### src/rtl/serial_add_seq_if.sv
// -----------------------------------------------------------------------------
// serial_add_seq_if
// Handshake and data bundle for the bit-serial adder.
//   master modport : the producer/consumer side (testbench or system logic)
//   slave modport  : the adder side
// Signals
//   ena        global enable; low freezes the adder
//   in_valid   operand beat offered           in_ready  adder can accept a beat
//   a, b, cin  operands and carry-in
//   out_valid  result held and valid          out_ready consumer takes the result
//   sum, cout  result A+B+cin and carry out of the MSB
//   ovf        signed overflow
//   busy       adder is stepping through bits
// -----------------------------------------------------------------------------
interface serial_add_seq_if #(
  parameter int WIDTH = 8
) ();

  logic             ena;
  logic             in_valid;
  logic             in_ready;
  logic [WIDTH-1:0] a;
  logic [WIDTH-1:0] b;
  logic             cin;
  logic             out_valid;
  logic             out_ready;
  logic [WIDTH-1:0] sum;
  logic             cout;
  logic             ovf;
  logic             busy;

  modport master (
    output ena,
    output in_valid,
    input  in_ready,
    output a,
    output b,
    output cin,
    input  out_valid,
    output out_ready,
    input  sum,
    input  cout,
    input  ovf,
    input  busy
  );

  modport slave (
    input  ena,
    input  in_valid,
    output in_ready,
    input  a,
    input  b,
    input  cin,
    output out_valid,
    input  out_ready,
    output sum,
    output cout,
    output ovf,
    output busy
  );

endinterface

### src/rtl/serial_add_seq.sv
// -----------------------------------------------------------------------------
// serial_add_seq
// Bit-serial ripple adder. An operand beat (a, b, cin) is accepted in IDLE,
// one bit per enabled clock is added LSB first in RUN, and the result is held
// in DONE until the consumer takes it.
// Ports
//   clk   rising-edge clock
//   rst   synchronous, active-high reset (priority over ena and handshakes)
//   bus   serial_add_seq_if.slave (ena, operand handshake, result handshake)
// -----------------------------------------------------------------------------
module serial_add_seq #(
  parameter int WIDTH = 8
) (
  input  logic             clk,
  input  logic             rst,
  serial_add_seq_if.slave  bus
);

  localparam int IDXW = $clog2(WIDTH);
  localparam logic [IDXW-1:0] LAST_IDX = IDXW'(WIDTH - 1);

  typedef enum logic [1:0] {
    ST_IDLE = 2'd0,
    ST_RUN  = 2'd1,
    ST_DONE = 2'd2
  } state_t;

  // Returns {carry, sum} of a single-bit full add.
  function automatic logic [1:0] full_add(input logic x, input logic y, input logic c);
    full_add = {(x & y) | (x & c) | (y & c), x ^ y ^ c};
  endfunction

  state_t            r_state;
  state_t            w_state_nxt;
  logic [IDXW-1:0]   r_idx;
  logic [WIDTH-1:0]  r_a;
  logic [WIDTH-1:0]  r_b;
  logic              r_carry;
  logic [WIDTH-1:0]  r_sum;
  logic              r_cout;
  logic              r_ovf;

  logic              w_in_ready;
  logic              w_accept;
  logic              w_handshake;
  logic              w_last;
  logic [1:0]        w_fa;

  assign w_in_ready  = (r_state == ST_IDLE) && bus.ena;
  assign w_accept    = bus.in_valid && w_in_ready;
  assign w_handshake = (r_state == ST_DONE) && bus.out_ready && bus.ena;
  assign w_last      = (r_idx == LAST_IDX);
  assign w_fa        = full_add(r_a[r_idx], r_b[r_idx], r_carry);

  // State register.
  always_ff @(posedge clk) begin
    if (rst) begin
      r_state <= ST_IDLE;
    end else begin
      r_state <= w_state_nxt;
    end
  end

  // Next-state logic; every move needs ena, otherwise the FSM holds.
  always_comb begin
    w_state_nxt = r_state;
    if (bus.ena) begin
      case (r_state)
        ST_IDLE: begin
          if (w_accept) begin
            w_state_nxt = ST_RUN;
          end else begin
            w_state_nxt = ST_IDLE;
          end
        end
        ST_RUN: begin
          if (w_last) begin
            w_state_nxt = ST_DONE;
          end else begin
            w_state_nxt = ST_RUN;
          end
        end
        ST_DONE: begin
          if (w_handshake) begin
            w_state_nxt = ST_IDLE;
          end else begin
            w_state_nxt = ST_DONE;
          end
        end
        default: begin
          w_state_nxt = ST_IDLE;
        end
      endcase
    end else begin
      w_state_nxt = r_state;
    end
  end

  // Datapath: operand latch, bit stepping and result capture.
  always_ff @(posedge clk) begin
    if (rst) begin
      r_idx   <= '0;
      r_a     <= '0;
      r_b     <= '0;
      r_carry <= 1'b0;
      r_sum   <= '0;
      r_cout  <= 1'b0;
      r_ovf   <= 1'b0;
    end else if (bus.ena) begin
      case (r_state)
        ST_IDLE: begin
          if (w_accept) begin
            // The carry register is seeded with cin so bit 0 needs no special case.
            r_a     <= bus.a;
            r_b     <= bus.b;
            r_carry <= bus.cin;
            r_sum   <= '0;
            r_idx   <= '0;
            r_cout  <= 1'b0;
            r_ovf   <= 1'b0;
          end
        end
        ST_RUN: begin
          r_sum[r_idx] <= w_fa[0];
          r_carry      <= w_fa[1];
          if (w_last) begin
            // r_carry still holds the carry into the MSB at this point.
            r_cout <= w_fa[1];
            r_ovf  <= r_carry ^ w_fa[1];
            r_idx  <= '0;
          end else begin
            r_idx <= r_idx + IDXW'(1);
          end
        end
        ST_DONE: begin
          r_idx <= r_idx;
        end
        default: begin
          r_idx <= '0;
        end
      endcase
    end
  end

  assign bus.in_ready  = w_in_ready;
  assign bus.sum       = r_sum;
  assign bus.cout      = r_cout;
  assign bus.ovf       = r_ovf;
  assign bus.busy      = (r_state == ST_RUN);
  assign bus.out_valid = (r_state == ST_DONE);

  serial_add_seq_chk #(.WIDTH(WIDTH)) u_chk (
    .clk       (clk),
    .rst       (rst),
    .ena       (bus.ena),
    .in_ready  (w_in_ready),
    .out_valid (r_state == ST_DONE),
    .out_ready (bus.out_ready),
    .busy      (r_state == ST_RUN),
    .sum       (r_sum),
    .cout      (r_cout),
    .ovf       (r_ovf)
  );

endmodule

// -----------------------------------------------------------------------------
// serial_add_seq_chk
// Protocol invariants of the serial adder: the three state decodes are
// mutually exclusive and a held result does not change until it is taken.
// -----------------------------------------------------------------------------
module serial_add_seq_chk #(
  parameter int WIDTH = 8
) (
  input logic             clk,
  input logic             rst,
  input logic             ena,
  input logic             in_ready,
  input logic             out_valid,
  input logic             out_ready,
  input logic             busy,
  input logic [WIDTH-1:0] sum,
  input logic             cout,
  input logic             ovf
);

  a_excl_run_done: assert property (@(posedge clk) disable iff (rst)
    !(out_valid && busy));

  a_ready_idle_only: assert property (@(posedge clk) disable iff (rst)
    in_ready |-> (!busy && !out_valid));

  a_result_held: assert property (@(posedge clk) disable iff (rst)
    (out_valid && !(out_ready && ena)) |=>
      (out_valid && $stable(sum) && $stable(cout) && $stable(ovf)));

endmodule

### src/flat_wrapper.sv
// flat-port wrapper written by rule: the top's interface ports become plain ports
module serial_add_seq_flat 
#(
  parameter int WIDTH = 8
)
  (clk, rst, bus_ena, bus_in_valid, bus_in_ready, bus_a, bus_b, bus_cin, bus_out_valid, bus_out_ready, bus_sum, bus_cout, bus_ovf, bus_busy);
  serial_add_seq_if #(.WIDTH(WIDTH)) bus_i ();
  input  logic clk;
  input  logic rst;
  input wire logic [$bits(bus_i.ena)-1:0] bus_ena;
  input wire logic [$bits(bus_i.in_valid)-1:0] bus_in_valid;
  output wire logic [$bits(bus_i.in_ready)-1:0] bus_in_ready;
  input wire logic [$bits(bus_i.a)-1:0] bus_a;
  input wire logic [$bits(bus_i.b)-1:0] bus_b;
  input wire logic [$bits(bus_i.cin)-1:0] bus_cin;
  output wire logic [$bits(bus_i.out_valid)-1:0] bus_out_valid;
  input wire logic [$bits(bus_i.out_ready)-1:0] bus_out_ready;
  output wire logic [$bits(bus_i.sum)-1:0] bus_sum;
  output wire logic [$bits(bus_i.cout)-1:0] bus_cout;
  output wire logic [$bits(bus_i.ovf)-1:0] bus_ovf;
  output wire logic [$bits(bus_i.busy)-1:0] bus_busy;
  assign bus_i.ena = bus_ena;
  assign bus_i.in_valid = bus_in_valid;
  assign bus_in_ready = bus_i.in_ready;
  assign bus_i.a = bus_a;
  assign bus_i.b = bus_b;
  assign bus_i.cin = bus_cin;
  assign bus_out_valid = bus_i.out_valid;
  assign bus_i.out_ready = bus_out_ready;
  assign bus_sum = bus_i.sum;
  assign bus_cout = bus_i.cout;
  assign bus_ovf = bus_i.ovf;
  assign bus_busy = bus_i.busy;
  serial_add_seq #(.WIDTH(WIDTH)) u_core (.clk(clk), .rst(rst), .bus(bus_i));
endmodule
### config.mk
export PLATFORM = asap7
export DESIGN_NAME = serial_add_seq_flat
export DESIGN_NICKNAME = d
export VERILOG_FILES = /design/src/rtl/serial_add_seq_if.sv /design/src/rtl/serial_add_seq.sv /design/src/flat_wrapper.sv
export SDC_FILE = /design/constraint.sdc
export NUM_CORES = 1
export LEC_CHECK = 0
export BUFFER_PORTS_ARGS = -buffer_cell BUFx2_ASAP7_75t_R
export CAP_MARGIN = 20
export CORE_MARGIN = 1
export CORE_UTILIZATION = 38
export CORNER = BC
export CTS_BUF_LIST = BUFx2_ASAP7_75t_R BUFx4_ASAP7_75t_R BUFx8_ASAP7_75t_R
export CTS_CLUSTER_SIZE = 20
export DETAILED_ROUTE_END_ITERATION = 8
export PLACE_DENSITY = 0.64
export SLEW_MARGIN = 40
export SYNTH_ARGS = -nofsm -noshare
export SYNTH_HDL_FRONTEND = slang
export SYNTH_SLANG_ARGS = --single-unit
### constraint.sdc
# times in ps, capacitances in fF
create_clock -name clk -period 320 [get_ports clk]
set_clock_uncertainty 10 [all_clocks]
set_input_delay 96 -clock clk [delete_from_list [all_inputs] [get_ports clk]]
set_output_delay 96 -clock clk [all_outputs]
set_load 5 [all_outputs]
# --- Yosys cells after proc, flatten, opt, wreduce, memory -nomap -nowiden ---
# Index checks and enable logic that the tools add are counted.
word_totals:
  register_bits: 32
  inputBits: 22
  output_inout_bits: 13
  wordCells: 59
classes:
  add_sub_neg: 1
  order_cmp: 2
  n_eq_ne: 5
  mux: 23
  bitwise: 9
  reduce_logical: 11
ops:
  columns: ["operator", "n"]
  rows:
  - ["8-bit one-hot mux with 2 select lines", 1]
  - ["3-bit one-hot mux with 3 select lines", 1]
  - ["3-bit AND reduction", 3]
  - ["8-bit bitwise mux", 1]
  - ["1-bit two-way mux", 8]
  - ["8-bit two-way mux", 1]
  - ["1-bit binary-select mux with 3-bit select", 2]
  - ["3-bit two-way mux", 2]
  - ["1-bit one-hot mux with 2 select lines", 3]
  - ["2-bit one-hot mux with 3 select lines", 1]
  - ["1-bit logical AND", 5]
  - ["3-bit by 4-bit < comparator with 1-bit output, second input constant", 1]
  - ["2-bit two-way mux", 2]
  - ["2-bit by 1-bit inequality test with 1-bit output, second input constant", 2]
  - ["4-bit AND reduction", 1]
  - ["3-bit by 1-bit adder with 3-bit output, second input constant", 1]
  - ["1-bit AND", 3]
  - ["1-bit demux with 3-bit select", 1]
  - ["3-bit == test, second input constant", 1]
  - ["3-bit by 1-bit greater-or-equal comparator with 1-bit output, second input constant", 1]
  - ["1-bit bitwise XOR", 3]
  - ["2-bit by 1-bit == test with 1-bit output, second input constant", 1]
  - ["2-bit == test, second input constant", 1]
  - ["2-bit zero test", 1]
  - ["other kinds (3)", 4]

# --- Depth between registers and ports, before layout ---
# Gate-level depths: netlist of the first run.
depth:
  word_depth: 8
  ltp_mapped: 10
  ltp_nobuf: 9

# --- Least setup slack after synthesis of the first run ---
# OpenSTA, ideal clock, no wires.
synth_path:
  kind: "register to register"
  from: "register u_core.r_idx[1]"
  to: "register u_core.r_sum[0] (netlist: u_core.bus.sum[0])"
  arrival_time_ps: 252.2
  setup_slack_ps: 42.8
  stages_incl_launch_ff: 11
  n_path_buf: 1
  synth_period_minus_slack_ps: 277.2
  path_cell_list: "DFFHQNx1 -> BUFx12f -> INVx5 -> OR4x1 -> OA211x2 -> AND2x2 -> INVx1 -> FAx1 -> AND3x1 -> AO21x1 -> AND2x2"
synth_via:
  elab_chain_cells: 6
  word_cells_on_any_way: 13
  cone_classes: "order compare (2); mux (8); bitwise (2); reduce/logical (1)"
synth_lines:
  columns: ["item", "line", "text"]
  rows:
  - ["start, declared", "serial_add_seq.sv:35", "logic [IDXW-1:0] r_idx;"]
  - ["start signal, assigned", "serial_add_seq.sv:132", "r_idx <= r_idx + IDXW'(1);"]
  - ["start signal, assigned", "serial_add_seq.sv:136", "r_idx <= r_idx;"]
  - ["3-bit by 4-bit < comparator with 1-bit output (implied by the code) (tied with other cells)", "serial_add_seq.sv:124", "r_sum[r_idx] <= w_fa[0];"]
  - ["1-bit logical AND (implied by the code) or 1-bit two-way mux (tied branches)", "serial_add_seq.sv:124, serial_add_seq.sv:53", null]
  - ["1-bit two-way mux (implied by the code) or 1-bit bitwise XOR (tied branches)", "serial_add_seq.sv:124, serial_add_seq.sv:30", null]
  - ["1-bit demux with 3-bit select or 1-bit bitwise XOR (tied branches)", "serial_add_seq.sv:124, serial_add_seq.sv:30", null]
  - ["8-bit bitwise mux (*)", "serial_add_seq.sv:124", null]
  - ["8-bit one-hot mux with 2 select lines (*)", "serial_add_seq.sv:110", "case (r_state)"]
  - ["end signal, assigned by index", "serial_add_seq.sv:124", null]
  - ["end, declared", "serial_add_seq.sv:39", "logic [WIDTH-1:0] r_sum;"]
# Every way passes the cells marked *; elsewhere a longest branch is shown, timed or not. The select of a mux whose other input is x is not followed.
# A chain may end at the register's enable or synchronous reset.

# --- Final worst setup path of the first run ---
layout_path:
  from: "register u_core.r_idx[0]"
  to: "register u_core.r_sum[0] (netlist: u_core.bus.sum[0])"
# The elaborated chain is that of the path after synthesis.

==> results of run 1 <==
==> flip-flops by register name, indices dropped and copies added (netlist names) <==
name,flops
u_core.r_state,2
u_core.r_idx,3
u_core.bus.sum,8
u_core.bus.ovf,1
u_core.r_carry,1
u_core.r_b,8
u_core.bus.cout,1
u_core.r_a,8
==> worst paths after layout <==
kind | from | end | cells past startpoint
max | u_core.r_idx[0] | u_core.bus.sum[0] | 8
min | u_core.bus.sum[4] | u_core.bus.sum[4] | 2
max reg2reg | u_core.r_idx[0] | u_core.bus.sum[0] | 8
min reg2reg | u_core.bus.sum[4] | u_core.bus.sum[4] | 2
==> final cells by class <==
cell class,count,area (sq um)
clock buffer,6,0.539
clock inverter,2,0.117
fill,373,36.7
inverter,26,1.22
multi-input combinational,136,13.5
sequential,32,9.33
tap,60,1.75
timing repair buffer,39,2.92
==> cells in the final DEF, fill, tap and decap left out <==
cell | synthesis | final
BUFx2_ASAP7_75t_R | 8 | 39
DFFHQNx1_ASAP7_75t_R | 32 | 32
AO21x1_ASAP7_75t_R | 28 | 28
OA211x2_ASAP7_75t_R | 26 | 26
NAND2x1_ASAP7_75t_R | 24 | 24
INVx1_ASAP7_75t_R | 23 | 23
AND2x2_ASAP7_75t_R | 12 | 12
AOI21x1_ASAP7_75t_R | 8 | 8
NOR2x1_ASAP7_75t_R | 7 | 7
AND3x1_ASAP7_75t_R | 7 | 7
OA21x2_ASAP7_75t_R | 7 | 7
OR4x1_ASAP7_75t_R | 5 | 5
BUFx3_ASAP7_75t_R | 5 | 5
INVx2_ASAP7_75t_R | 2 | 4
OR3x1_ASAP7_75t_R | 3 | 3
AND4x1_ASAP7_75t_R | 2 | 2
INVx5_ASAP7_75t_R | 1 | 1
AOI211x1_ASAP7_75t_R | 1 | 1
NAND2x2_ASAP7_75t_R | 1 | 1
AO32x1_ASAP7_75t_R | 1 | 1
AND5x1_ASAP7_75t_R | 1 | 1
AO32x2_ASAP7_75t_R | 1 | 1
OAI22x1_ASAP7_75t_R | 1 | 1
FAx1_ASAP7_75t_R | 1 | 1
BUFx8_ASAP7_75t_R | 0 | 1
==> logic make-up (layout without fill, tap and decap cells) <==
kind of cell	count (synthesis)	in the layout	synth area share, %
compound gates	73	73	30.1
fa+ha+maj	1	1	0.797
buf+inv	41	73	10.8
flops	32	32	36.4
simple gates	62	62	21.9
==> worst min-delay path: cells and delay by family (launching register included) <==
family / cells / cell delay, ps
AOI/OAI and AO/OA: 2 / 20
DFF: 1 / 39
==> metrics by stage <==
stage	setup slack [ps]	instance area [sq um]
final	18.2	29.4
after global routing	10.4	29.4
after CTS	21.0	29.4
after detailed placement	19.0	28.7
after global placement	24.9	28.7
after floorplan	42.8	25.6
==> routing by layer <==
layer	global-route usage (%)	vias up	share of wire, %
M1	-	777	-
M2	13.7	965	43
M3	10.3	79	44
M4	3.13	21	9.5
M5	2.09	0	3.6
M6	0	0	0
M7	0	-	0
==> power by group through the flow <==
stage | Clock, mW | Sequential (mW) | Combinational, mW
after CTS | 0.0922 | 0.168 | 0.0714
after global placement | 0 | 0.174 | 0.0712
after floorplan | 0 | 0.171 | 0.0627
after global routing | 0.0958 | 0.168 | 0.0746
after detailed placement | 0 | 0.174 | 0.0711
final | 0.0907 | 0.168 | 0.0711
==> synth_stat cells <==
library cell,count
INVx2_ASAP7_75t_R,2
NAND2x1_ASAP7_75t_R,24
AO32x1_ASAP7_75t_R,1
OA21x2_ASAP7_75t_R,7
AO32x2_ASAP7_75t_R,1
OAI22x1_ASAP7_75t_R,1
DFFHQNx1_ASAP7_75t_R,32
FAx1_ASAP7_75t_R,1
AOI21x1_ASAP7_75t_R,8
OR4x1_ASAP7_75t_R,5
AO21x1_ASAP7_75t_R,28
OA211x2_ASAP7_75t_R,26
AND2x2_ASAP7_75t_R,12
INVx5_ASAP7_75t_R,1
AOI211x1_ASAP7_75t_R,1
BUFx3_ASAP7_75t_R,5
INVx1_ASAP7_75t_R,23
AND3x1_ASAP7_75t_R,7
NOR2x1_ASAP7_75t_R,7
AND5x1_ASAP7_75t_R,1
OR3x1_ASAP7_75t_R,3
BUFx2_ASAP7_75t_R,8
AND4x1_ASAP7_75t_R,2
BUFx12f_ASAP7_75t_R,2
NAND2x2_ASAP7_75t_R,1
==> impl_summary.txt, run 1 <==
----------------------------------------------------
[Outcome]
  Outcome ... finished clean

[STA]
  RSZ-0062 raised after global routing ... no
  Tightest hold margin ... 36.1 ps
  Number of setup violations in the final report ... 0
  Headroom to the max-slew limit ... 75.7%
  Final cycle utilization of the critical path ... 94.3%
  Worst Tran Pin Value ... 77.9 ps
  Total Negative Setup Slacks ... 0 ps
  Endpoints failing hold ... 0
  Timing-limited maximum frequency ... 3310 MHz
  Final critical path time including I/O delays and setup ... 302 ps
  Max-slew violation count ... 0

[Synth]
  Total nets after synthesis ... 232
  Ranking of synthesized cells by area ... DFFHQNx1_ASAP7_75t_R 36%, OA211x2_ASAP7_75t_R 12%, AO21x1_ASAP7_75t_R 9.6%
  Yosys warns ... 1
  Post-synth top area share ... 36.4%
  Post-Syn Area ... 25.6 sq um
  Yosys reg bits ... 32
  Sequential share of the synthesized area ... 36.4%
  Number of standard cells after synthesis ... 209
  Average cell area after synthesis ... 0.123 sq um
  Synth cell types ... 25
  Post-synth top area cell ... DFFHQNx1_ASAP7_75t_R

[Floorplanning]
  Full die area ... 104 sq um
  Floorplan core area ... 66.0 sq um
  Height of the die ... 10.2 um
  Starting Density ... 38.8%
  Die width ... 10.2 um
  Number of cell rows ... 30
  Num ports ... 35

[GRT]
  Pin count of the biggest net entering global routing ... 27
  Aggregate global routing overflow ... 0
  Wire length of the first global-routing pass ... 773 um
  Total GRT Usage ... 5.92%
  Vias in the first global route ... 1688

[Min path]
  Hold Path Class ... reg2reg

[Detailed routing]
  Pre-antenna DRT Iters ... 4
  Number of DRC violations after detailed-routing iteration 0 ... 35
  Via count ... 1842
  Detailed-route vias per instance ... 6.12
  DR WL/cell ... 1.58 um
  Wl on M2 ... 202 um
  Wirelength, routed ... 475 um
  Sum of M4 wire segment lengths after detailed routing ... 45 um
  M3 routed wirelength ... 210 um
  DRC violations left ... 0
  ANT nets after route ... 0

[Clock tree]
  Hold buffers post-CTS ... 0
  Clock tree from TritonCTS ... done
  Clock H-tree levels ... 2
  Worst-case clock buffer depth ... 2
  Clock network latency to the later pin of the worst-skew pair ... 38 ps
  Total of cells resized after clock tree synthesis ... 0
  Num CTS Buffers ... 5
  Number of sinks handled by clock tree synthesis ... 32
  Number of setup buffers added after CTS ... 0
  Clock transition time at the flip-flop clock pins of the worst setup and hold paths ... 23 ps
  Clock Tree Root ... BUFx2_ASAP7_75t_R

[Power and ir drop]
  Power per unit of standard cell area ... 11200 mW/mm^2
  Switch share ... 29.5%
  Total power draw ... 0.330 mW
  Psw ... 0.0971 mW
  Combinational group share of total power ... 21.6%
  Relative contribution of the clock network to total power ... 27.5%
  Leakage component of the power ... 17.9 nW
  Maximum resistive drop on vdd ... 1.87 mV
  Internal power contribution ... 0.232 mW
  Part of the total power dissipated in sequential elements ... 50.9%

[Critical path]
  Worst-path fanout max ... 13
  Critical Path Sink Type ... flop
  Biggest cell delay along the critical path ... 67 ps
  Req. time, crit path ... 341 ps
  Worst path bufs/invs ... 1
  Slack of the worst reg-to-reg path ... 18 ps
  Crit path DAT ... 323 ps
  Crit path cell chain ... INVx1, OA211x2, OR3x1, NAND2x1, FAx1, AND3x1, AO21x1, AND2x2
  Critical path startpoint category ... flop
  Critical Setup Path Class ... reg2reg
  Cell family with the largest share of critical-path delay ... simple AND/OR/NAND/NOR gates
  Critical path's slowest cell ... DFFHQNx1_ASAP7_75t_R

[Place]
  Count of buffers from port buffering ... 34
  Detailed-placement wirelength estimate ... 367 um
  DP Cell Count ... 293
  RD Place Congestion ... 0.571

[Cells and area]
  Share of post-route cells with drive strength above 1 ... 40.2%
  NumNets Final ... 263
  Antenna diodes ... 0
  Final core utilization ... 44.5%
  Non-Filler Instances ... 301
  Area delta synth->final ... 14.7%

[Flow run]
  Number of max-cap violations ... 0

----------------------------------------------------
Power figures use the tool's default switching activity.
==> inputs of run 2 (changes only) <==
- SLEW_MARGIN: 40 -> not set
- SYNTH_HIERARCHICAL: not set -> 1
- SYNTH_MINIMUM_KEEP_SIZE: not set -> 0
==> run 2 against run 1 <==
  * Critical path type unchanged
  * Utilization grew 2.1 points
  * Largest power group unchanged
  * First-iteration DRC count shrank 5.7%
  * Die area shrank 0.72%
  * Sequential power hardly changed
  * Setup slack better by 16 ps
  * Clock-buffer cell count grew 2
==> impl_summary.txt, run 2 <==
----------------------------------------------------
[Detailed routing]
  Number of DRC violations after detailed-routing iteration 0 ... 33 (was 35)
  Wirelength, routed ... 465 um (was 475 um)
  ANT nets after route ... 0 (unchanged)
  Pre-antenna DRT Iters ... 3 (was 4)
  Detailed-route vias per instance ... 6.13 (was 6.12)
  Via count ... 1826 (was 1842)
  DR WL/cell ... 1.56 um (was 1.58 um)
  DRC violations left ... 0 (unchanged)

[Cells and area]
  Commonest non-fill, non-tap cell in the layout ... BUFx2_ASAP7_75t_R (unchanged)
  FF/Latch Area ... 9.33 sq um (unchanged)
  Share of post-route cells with drive strength above 1 ... 40.4% (was 40.2%)
  Area taken by multi-input logic gates ... 13.5 sq um (about the same)
  Filler Cell Count ... 353 (was 373)
  NumNets Final ... 262 (was 263)
  Antenna diodes ... 0 (unchanged)
  Final core utilization ... 46.6% (was 44.5%)
  Most frequent cells in the layout ... 41 x BUFx2_ASAP7_75t_R, 32 x DFFHQNx1_ASAP7_75t_R, 28 x INVx1_ASAP7_75t_R, 28 x AO21x1_ASAP7_75t_R, 27 x OA211x2_ASAP7_75t_R (was 39 x BUFx2_ASAP7_75t_R, 32 x DFFHQNx1_ASAP7_75t_R, 28 x AO21x1_ASAP7_75t_R, 26 x OA211x2_ASAP7_75t_R, 24 x NAND2x1_ASAP7_75t_R)
  Area delta synth->final ... 16.4% (was 14.7%)
  Final Cell Area ... 29.5 sq um (was 29.4 sq um)

[Critical path]
  Critical Setup Path Class ... reg2reg (unchanged)
  Crit path cell chain ... INVx1, NAND2x1, OA211x2, AND2x4, INVx1, FAx1, NAND3x1, NOR2x1, AO21x1, AND2x2 (was INVx1, OA211x2, OR3x1, NAND2x1, FAx1, AND3x1, AO21x1, AND2x2)
  Critical path's slowest cell ... DFFHQNx1_ASAP7_75t_R (unchanged)
  Total number of cells along the worst setup path ... 10 (was 8)
  Worst-path fanout max ... 12 (was 13)
  Worst path bufs/invs ... 2 (was 1)
  Biggest cell delay along the critical path ... 64 ps (was 67 ps)
  FF-to-FF path depth ... 10 (was 8)
  Cell family with the largest share of critical-path delay ... simple AND/OR/NAND/NOR gates (unchanged)
  Req. time, crit path ... 349 ps (was 341 ps)
  Critical path startpoint category ... flop (unchanged)
  Most repeated library cell on the critical path ... INVx1_ASAP7_75t_R
  Critical Path Sink Type ... flop (unchanged)
  Crit path DAT ... 315 ps (was 323 ps)

[Clock tree]
  Clock H-tree levels ... 2 (unchanged)
  Clock Tree Root ... BUFx2_ASAP7_75t_R (unchanged)
  Total of cells resized after clock tree synthesis ... 0 (unchanged)
  Number of setup buffers added after CTS ... 0 (unchanged)
  Number of sinks handled by clock tree synthesis ... 32 (unchanged)
  Clock transition time at the flip-flop clock pins of the worst setup and hold paths ... 22 ps (was 23 ps)
  Clock network latency to the later pin of the worst-skew pair ... 37 ps (was 38 ps)
  Num CTS Buffers ... 5 (unchanged)
  Hold buffers post-CTS ... 0 (unchanged)
  Worst-case clock buffer depth ... 2 (unchanged)
  Clock tree from TritonCTS ... done (unchanged)

[Synth]
  Post-synth top area share ... 36.8% (was 36.4%)
  Ranking of synthesized cells by area ... DFFHQNx1_ASAP7_75t_R 37%, OA211x2_ASAP7_75t_R 12%, AO21x1_ASAP7_75t_R 9.6% (was DFFHQNx1_ASAP7_75t_R 36%, OA211x2_ASAP7_75t_R 12%, AO21x1_ASAP7_75t_R 9.6%)
  Yosys reg bits ... 32 (unchanged)
  Average cell area after synthesis ... 0.122 sq um (was 0.123 sq um)
  Predominant post-synthesis flop cell ... DFFHQNx1_ASAP7_75t_R (unchanged)
  Synth cell types ... 30 (was 25)
  Total nets after synthesis ... 231 (was 232)
  Number of standard cells after synthesis ... 208 (was 209)
  Post-synth top area cell ... DFFHQNx1_ASAP7_75t_R (unchanged)
  Most frequent cell after synthesis ... DFFHQNx1_ASAP7_75t_R (unchanged)
  Top cells by instance count after synthesis ... 32 x DFFHQNx1_ASAP7_75t_R, 28 x AO21x1_ASAP7_75t_R, 28 x INVx1_ASAP7_75t_R (was 32 x DFFHQNx1_ASAP7_75t_R, 28 x AO21x1_ASAP7_75t_R, 26 x OA211x2_ASAP7_75t_R)
  Post-Syn Area ... 25.4 sq um (was 25.6 sq um)
  Sequential share of the synthesized area ... 36.8% (was 36.4%)
  Yosys warns ... 33 (was 1)
  Async set-reset flop share out of synthesis ... 0% (unchanged)

[Floorplanning]
  Die width ... 10.2 um (about the same)
  Floorplan core area ... 63.4 sq um (was 66.0 sq um)
  Num ports ... 35 (unchanged)
  Full die area ... 103 sq um (was 104 sq um)
  Number of cell rows ... 29 (was 30)
  Height of the die ... 10.2 um (about the same)
  Starting Density ... 40.0% (was 38.8%)

[Power and ir drop]
  Part of the total power dissipated in sequential elements ... 49.2% (was 50.9%)
  Internal power contribution ... 0.240 mW (was 0.232 mW)
  Combinational group share of total power ... 22.7% (was 21.6%)
  Switch share ... 28.3% (was 29.5%)
  Power per unit of standard cell area ... 11300 mW/mm^2 (was 11200 mW/mm^2)
  Total power draw ... 0.335 mW (was 0.330 mW)
  Psw ... 0.0947 mW (was 0.0971 mW)
  Relative contribution of the clock network to total power ... 28.1% (was 27.5%)
  Leakage component of the power ... 18.3 nW (was 17.9 nW)
  Maximum resistive drop on vdd ... 1.99 mV (was 1.87 mV)

[Min path]
  Count of cells along the worst hold path ... 2 (unchanged)
  Hold Path Class ... reg2reg (unchanged)

[STA]
  Total Negative Setup Slacks ... 0 ps (unchanged)
  Max-slew violation count ... 0 (unchanged)
  Worst Tran Pin Value ... 112 ps (was 77.9 ps)
  Setup slack after layout ... 33.9 ps (was 18.2 ps)
  RSZ-0062 raised after global routing ... no (unchanged)
  Final critical path time including I/O delays and setup ... 286 ps (was 302 ps)
  Number of setup violations in the final report ... 0 (unchanged)
  Timing-limited maximum frequency ... 3490 MHz (was 3310 MHz)
  Headroom to the max-slew limit ... 64.9% (was 75.7%)
  Final cycle utilization of the critical path ... 89.4% (was 94.3%)
  Endpoints failing hold ... 0 (unchanged)

[Place]
  Pre-CTS WS ... 28.2 ps (was 19.0 ps)
  Count of buffers from port buffering ... 34 (unchanged)
  RD Place Congestion ... 0.527 (was 0.571)
  Post-placement cell area ... 28.9 sq um (was 28.7 sq um)
  Detailed-placement wirelength estimate ... 350 um (was 367 um)

[GRT]
  Vias in the first global route ... 1724 (was 1688)
  Wire length of the first global-routing pass ... 778 um (was 773 um)
  Aggregate global routing overflow ... 0 (unchanged)
  Pin count of the biggest net entering global routing ... 27 (unchanged)
  Total GRT Usage ... 5.92% (about the same)

[Outcome]
  Outcome ... finished clean (unchanged)

[Flow run]
  Number of max-cap violations ... 0 (unchanged)

----------------------------------------------------
## run 2: cell types whose count changed in the layout (fill, tap and decap cells not counted), moves of 2 or more
cell                 before  now
OA21x2_ASAP7_75t_R        7    3
AND2x4_ASAP7_75t_R        0    2
BUFx2_ASAP7_75t_R        39   41
AND3x1_ASAP7_75t_R        7    4
AND2x2_ASAP7_75t_R       12   14
INVx1_ASAP7_75t_R        23   28
OR3x1_ASAP7_75t_R         3    5
NOR2x1_ASAP7_75t_R        7    4
INVx2_ASAP7_75t_R         4    0
NAND2x1_ASAP7_75t_R      24   18
## run 2: metrics by stage
step	hold WS [ps]	std cells
finish	33.7	298
global route	34.9	298
CTS	33.3	298
detailed placement	32.6	290
global placement	33.1	290
floorplan	31.8	208
## run 2: worst paths after layout
path                                           to             from  slack, ps
worst min register to register     u_core/bus.ovf   u_core/bus.ovf         34
worst min-delay path               u_core/bus.ovf   u_core/bus.ovf         34
worst max-delay path            u_core/bus.sum[3]  u_core/r_idx[2]         34
worst max register to register  u_core/bus.sum[3]  u_core/r_idx[2]         34
## run 2: layout make-up
class,instances,share of cell area [%]
timing repair buffer,39,10.1
clock buffer,8,2.32
tap,58,5.73
multi-input combinational,132,45.9
inverter,29,4.44
sequential,32,31.6
## run 2: cells by family after synthesis
group | Yosys count | share of synthesized area (%)
simple gates | 58 | 21.5
compound gates | 73 | 31.1
fa+ha+maj | 1 | 0.804
buf+inv | 44 | 9.88
flops | 32 | 36.8
## run 2: worst reg2reg max path: stages (launching register included)
cell	delay, ps
DFFHQNx1_ASAP7_75t_R	64
INVx1_ASAP7_75t_R	30
NAND2x1_ASAP7_75t_R	16
OA211x2_ASAP7_75t_R	25
AND2x4_ASAP7_75t_R	16
INVx1_ASAP7_75t_R	8
FAx1_ASAP7_75t_R	37
NAND3x1_ASAP7_75t_R	29
NOR2x1_ASAP7_75t_R	21
AO21x1_ASAP7_75t_R	19
AND2x2_ASAP7_75t_R	14
## run 2: metal layers
layer | global-route usage, % | vias up | routed length, um
M7 | 0 | - | 0
M6 | 0 | 0 | 0
M5 | 1.81 | 0 | 15
M4 | 3.06 | 19 | 34
M3 | 10.9 | 64 | 216
M2 | 13.3 | 969 | 199
M1 | - | 774 | -
## run 2: power by group through the flow
stage | Combinational, mW | Sequential, mW | Clock (mW)
5_1_grt | 0.0798 | 0.165 | 0.0989
6_report | 0.0760 | 0.165 | 0.0941
3_5_place_dp | 0.0761 | 0.171 | 0
2_1_floorplan | 0.0644 | 0.171 | 0
4_1_cts | 0.0764 | 0.165 | 0.0948
3_3_place_gp | 0.0761 | 0.171 | 0
